<file path="config.mk">
export PLATFORM = asap7
export DESIGN_NAME = c432_ack_dispatch
export DESIGN_NICKNAME = d
export VERILOG_FILES = /design/src/rtl/c432_ack_pkg.sv /design/src/rtl/c432_ack_onehot_dec.sv /design/src/rtl/c432_ack_dispatch.sv
export SDC_FILE = /design/constraint.sdc
export NUM_CORES = 1
export LEC_CHECK = 0
export BUFFER_PORTS_ARGS = -buffer_cell BUFx2_ASAP7_75t_R
export CAP_MARGIN = 30
export CORE_UTILIZATION = 55
export CORNER = BC
export DETAILED_ROUTE_END_ITERATION = 10
export GPL_TIMING_DRIVEN = 0
export PLACE_DENSITY = 0.9
export REMOVE_ABC_BUFFERS = 1
export SLEW_MARGIN = 30
export SYNTH_ARGS = -nofsm -noshare
export SYNTH_HDL_FRONTEND = slang
export SYNTH_SLANG_ARGS = --single-unit
</file>
<file path="constraint.sdc">
# times in ps, capacitances in fF
create_clock -name clk -period 300 [get_ports clk]
set_input_delay 60 -clock clk [delete_from_list [all_inputs] [get_ports clk]]
set_output_delay 60 -clock clk [all_outputs]
set_load 5 [all_outputs]
</file>
<file path="src/rtl/c432_ack_pkg.sv">
// rtl/c432_ack_pkg.sv - shared constants, state encoding and bus arbitration helper for the ack dispatcher
package c432_ack_pkg;

  localparam int NUM_BUS    = 3;
  localparam int CH_PER_BUS = 9;
  localparam int NUM_CH     = NUM_BUS * CH_PER_BUS;
  localparam int IDX_W      = 5;

  // Bus scan order, highest priority first: bus 0 beats bus 1 beats bus 2.
  localparam logic [1:0] BUS_PRIO [NUM_BUS] = '{2'd0, 2'd1, 2'd2};

  typedef enum logic [1:0] {IDLE, GRANT, WAIT_REL, GAP} state_t;

  function automatic logic [1:0] winning_bus(input logic [NUM_BUS-1:0] sel);
    logic [1:0] b;
    b = BUS_PRIO[0];
    for (int k = NUM_BUS - 1; k >= 0; k--) begin
      if (sel[BUS_PRIO[k[1:0]]]) b = BUS_PRIO[k[1:0]];
    end
    return b;
  endfunction

endpackage

</file>
<file path="src/rtl/c432_ack_onehot_dec.sv">
// rtl/c432_ack_onehot_dec.sv - index to one-hot decoder with enable; out-of-range indices decode to zero
module c432_ack_onehot_dec
  import c432_ack_pkg::*;
(
  input  logic [IDX_W-1:0]  idx,
  input  logic              en,
  output logic [NUM_CH-1:0] onehot
);

  always_comb begin
    onehot = '0;
    for (int i = 0; i < NUM_CH; i++) begin
      if (en && (idx == IDX_W'(i))) onehot[i] = 1'b1;
    end
  end

endmodule

</file>
<file path="src/rtl/c432_ack_dispatch.sv">
// rtl/c432_ack_dispatch.sv - registers the encoder winner and drives a held one-hot ack; C432_ACK_COUNT_EN adds per-bus grant counters
module c432_ack_dispatch
  import c432_ack_pkg::*;
#(
  parameter int HOLD_MAX   = 15,
  parameter int GAP_CYCLES = 2
) (
  input  logic                 clk,
  input  logic                 rst_n,
  input  logic                 irq_valid,
  input  logic [NUM_BUS-1:0]   bus_sel,
  input  logic [3:0]           chan,
  input  logic [NUM_CH-1:0]    req_vec,
  output logic [NUM_CH-1:0]    ack,
  output logic [IDX_W-1:0]     ack_idx,
  output logic                 busy,
  output logic                 err_pulse,
  output logic                 tmo_pulse
`ifdef C432_ACK_COUNT_EN
  ,
  output logic [8*NUM_BUS-1:0] ack_cnt
`endif
);

  state_t            state, state_nx;
  logic [7:0]        hold_cnt;
  logic [3:0]        gap_cnt;
  logic              code_legal, released, hold_done, gap_done;
  logic              grant_start, ack_en, set_err, set_tmo;
  logic [1:0]        win_bus;
  logic [IDX_W-1:0]  req_idx;
  logic [NUM_CH-1:0] ack_nx;

  assign code_legal = (bus_sel != '0) && (chan < 4'(CH_PER_BUS));
  assign win_bus    = winning_bus(bus_sel);
  assign req_idx    = IDX_W'(win_bus) * IDX_W'(CH_PER_BUS) + IDX_W'(chan);
  assign released   = !req_vec[ack_idx];
  assign hold_done  = (hold_cnt == 8'(HOLD_MAX - 1));
  assign gap_done   = (gap_cnt == 4'(GAP_CYCLES - 1));

  always_ff @(posedge clk or negedge rst_n) begin
    if (!rst_n) state <= IDLE;
    else        state <= state_nx;
  end

  always_comb begin
    state_nx = state;
    case (state)
      IDLE:     if (irq_valid && code_legal) state_nx = GRANT;
      GRANT:    state_nx = WAIT_REL;
      WAIT_REL: if (released || hold_done) state_nx = GAP;
      GAP:      if (gap_done) state_nx = IDLE;
      default:  state_nx = IDLE;
    endcase
  end

  // Release has priority over the timeout when both land in the same cycle.
  always_comb begin
    busy        = (state != IDLE);
    grant_start = (state == IDLE) && irq_valid && code_legal;
    set_err     = (state == IDLE) && irq_valid && !code_legal;
    set_tmo     = (state == WAIT_REL) && !released && hold_done;
    ack_en      = (state_nx == WAIT_REL);
  end

  c432_ack_onehot_dec u_dec (
    .idx    (ack_idx),
    .en     (ack_en),
    .onehot (ack_nx)
  );

  always_ff @(posedge clk or negedge rst_n) begin
    if (!rst_n) begin
      ack       <= '0;
      ack_idx   <= '0;
      err_pulse <= 1'b0;
      tmo_pulse <= 1'b0;
      hold_cnt  <= '0;
      gap_cnt   <= '0;
    end else begin
      ack       <= ack_nx;
      err_pulse <= set_err;
      tmo_pulse <= set_tmo;
      if (grant_start) ack_idx <= req_idx;
      if (state == GRANT)                      hold_cnt <= '0;
      else if (state == WAIT_REL && !hold_done) hold_cnt <= hold_cnt + 8'd1;
      if (state == WAIT_REL)                   gap_cnt <= '0;
      else if (state == GAP && !gap_done)      gap_cnt <= gap_cnt + 4'd1;
    end
  end

`ifdef C432_ACK_COUNT_EN
  for (genvar g = 0; g < NUM_BUS; g++) begin : g_cnt
    always_ff @(posedge clk or negedge rst_n) begin
      if (!rst_n)
        ack_cnt[8*g +: 8] <= '0;
      else if (grant_start && (win_bus == 2'(g)) && (ack_cnt[8*g +: 8] != 8'hff))
        ack_cnt[8*g +: 8] <= ack_cnt[8*g +: 8] + 8'd1;
    end
  end
`endif

endmodule

</file>
==> key figures <==
Worst setup path
  • Crit path depth: 6
  • Crit start category: flop
  • Setup Crit Path Kind: reg2reg
  • Worst setup EP type: flop
  • Crit path DAT: 312 ps
  • Delay-heaviest family, CP: compound AO/OA/AOI/OAI gates
  • Cell mode on critical path: AND4x2
  • R2R cell count: 6
  • CP Cell Sequence: INVx2 -> OA211x2 -> OA33x2 -> AND4x2 -> AOI221x1 -> AND4x2
  • Critical-path maximum fanout: 13
  • Max incr delay on CP: 73 ps
  • Worst path required time: 328 ps
  • Worst path bufs/invs: 1
  • CP max-delay cell: DFFASRHQNx1

Pwr
  • PwrDens: 22200 mW/mm2
  • Net load switching power: 548 uW
  • Lkg Pwr: 0.0231 uW
  • Reg power frac: 29.9%
  • Worst VDD drop: 6390 uV
  • P_int: 539 uW
  • Comb pwr share: 58.9%
  • Switch share: 50.4%
  • Clk pwr share: 11.3%

Yosys
  • Fraction of registers with async set/reset: 100%
  • Synth Flop Type: DFFASRHQNx1
  • Synth Cell Area: 40.3 um2
  • Post-synthesis sequential area ratio: 45.1%
  • Synth Instances: 297
  • Avg Inst Size Synth: 0.136 um2
  • Synth warn: 1
  • Yosys cell types: 35
  • Yosys reg bits: 48

Floorplanning
  • Core ar.: 71.4 um2
  • Rows: 31
  • Die X: 10.6 um
  • Full die area: 112 um2
  • Initial core utilization: 56.5%
  • IO Pins: 72
  • Die Ht: 10.6 um

Detailed routing
  • DRC viols: 0
  • First-pass DRT Iterations: 4
  • M2 WL: 218 um
  • DR vias/cell: 6.38
  • M4 wire length: 119 um
  • Number of routed nets with antenna violations: 0
  • 1st-iter DRT viols: 76
  • WL M3: 374 um
  • WL/cell: 1.56 um
  • Vias: 3017
  • Post-Route WL: 740 um

Clocking
  • CTS Root Cell: BUFx2
  • CTS resizes: 0
  • Number of hold buffers added after cts: 0
  • Clk buf depth: 2
  • CTS tree: done
  • TritonCTS Buffers: 5
  • Htree depth: 2
  • CTS clock-pin slew for the worst setup and hold paths: 32 ps
  • Skew-Pair Late Insertion Delay: 43 ps
  • CTS sink cnt: 48

STA
  • Period utilisation layout: 94.7%
  • Hold slack: 41.5 ps
  • Setup Viol. Count Final: 0
  • Max Clock Skew: 5.70 ps
  • Setup TNS: 0 ps
  • Final hold violations: 0
  • RSZ-0062 raised after global routing: no
  • Worst-margin pin slew: 153 ps
  • Min Clock Period, post-route: 284 ps
  • Worst slew margin: 52.2%
  • Peak Freq: 3520 MHz
  • Final WS setup: 15.8 ps
  • Final Max Tran Viols: 0

Global routing
  • GR Overflow Total: 0
  • First-pass GRT wire length: 1220 um
  • Vias in the first global route: 2752
  • All-layer global routing usage: 8.32%
  • Pin count of the biggest net entering global routing: 49

Cells and area
  • Layout Cell Area excl Fill: 49.0 um2
  • Share of layout cells above drive strength 1: 37.0%
  • # fillers: 374
  • Layout area overhead: 21.4%
  • Fin nets: 448
  • # diodes: 0
  • Fin cells: 473

Place
  • Port-buffer cells: 71
  • Gpl congestion: 0.534
  • DP Cell Count: 462
  • Post-DP HPWL: 565 um
  • DP Area: 47.9 um2
  • Dpl ws: -47.6 ps

Status
  • Status: finished clean

Worst hold path
  • Worst min path class: in2async

Flow run
  • Max cap viols: 0
[what timing repair did]
item	CTS	global route
pin swaps	1	0
cloned	1	0
setup endpoints to repair	26	25
setup buffers	1	1
[stage by stage]
step	utilization (%)	total power, uW
floorplan	-	835
global placement	67.0	936
detailed placement	67.0	947
CTS	68.5	1080
global route	68.6	1120
finish	68.6	1090
[cells in the mapped netlist (3+ instances only)]
cell | number | area [um2]
INVx1 | 56 | 2.45
DFFASRHQNx1 | 48 | 18.2
NAND2x1 | 21 | 1.84
AND4x2 | 20 | 2.33
AO21x1 | 17 | 1.49
AND2x2 | 16 | 1.40
AND3x1 | 13 | 1.14
NOR2x1 | 12 | 1.05
OA211x2 | 11 | 1.28
OA21x2 | 10 | 1.02
BUFx2 | 9 | 0.656
OR3x1 | 9 | 0.787
AND5x1 | 7 | 0.816
AND4x1 | 6 | 0.612
AOI21x1 | 6 | 0.700
OR2x2 | 5 | 0.437
BUFx6f | 3 | 0.437
INVx2 | 3 | 0.175
OR4x1 | 3 | 0.306
[power by group through the flow]
stage          clock (uW)  combinational, uW  sequential, uW
2_1_floorplan           0                502             332
3_3_place_gp            0                594             343
3_5_place_dp            0                602             345
4_1_cts               122                624             332
5_1_grt               129                663             329
6_report              122                640             325
[cells by family after synthesis]
logic type | share of synthesized area [%]
simple gates | 27.2
buf+inv | 10.3
compound gates | 15.2
flops | 45.1
xor+xnor | 1.59
fa+ha+maj | 0.506
other cells | 0.108
[worst register-to-register path, stage delays in order, from the launching register on]
cell,delay [ps]
DFFASRHQNx1,73
INVx2,24
OA211x2,35
OA33x2,29
AND4x2,21
AOI221x1,48
AND4x2,43
[routing by layer]
metal	track usage, %	share of wire (%)	vias up
M4	3.91	16	29
M1	-	-	1180
M3	17.6	51	236
M2	16.8	29	1572
M7	0	0	-
M5	2.36	3.6	0
M6	0	0	0
[registers in the layout (all words and copies together), names as in the netlist]
signal,count
ack,27
ack_idx,5
err_pulse,1
gap_cnt,4
hold_cnt,8
state,2
tmo_pulse,1
[cell usage in the layout, fill, tap and decap left out, drive strengths merged, types with 11 or more instances in the layout]
| cell | count |
|---|---|
| NAND2 | 21 |
| AND4 | 26 |
| BUF | 79 |
| AO21 | 17 |
| DFFASRHQN | 48 |
| INV | 61 |
| OA211 | 11 |
| TIEHI | 48 |
| NOR2 | 12 |
| AND3 | 13 |
| AND2 | 16 |
[area by class of cell]
| cell class | instances | area, um2 | share of cell area, % |
|---|---|---|---|
| Sequential cell | 48 | 18.2 | 37.2 |
| Clock inverter | 2 | 0.175 | 0.357 |
| Timing Repair Buffer | 73 | 5.38 | 11.0 |
| Multi-Input combinational cell | 175 | 18.2 | 37.1 |
| Inverter | 59 | 2.62 | 5.36 |
| Tie cell | 48 | 2.10 | 4.29 |
| Clock buffer | 6 | 0.539 | 1.10 |
| Tap cell | 62 | 1.81 | 3.69 |
[worst paths after layout]
path	end	slack (ps)	start
setup reg to reg	ack[3]$_DFF_PN0_	16	ack_idx[0]$_DFFE_PN0P_
max in group asynchronous	ack[3]$_DFF_PN0_	225	rst_n
hold reg to reg	hold_cnt[0]$_DFFE_PN0P_	45	hold_cnt[0]$_DFFE_PN0P_
hold / removal	err_pulse$_DFF_PN0_	41	rst_n
min in group clk	hold_cnt[0]$_DFFE_PN0P_	45	hold_cnt[0]$_DFFE_PN0P_
setup / recovery	ack[3]$_DFF_PN0_	16	ack_idx[0]$_DFFE_PN0P_
Note: power is estimated with default switching activity, not from simulation.
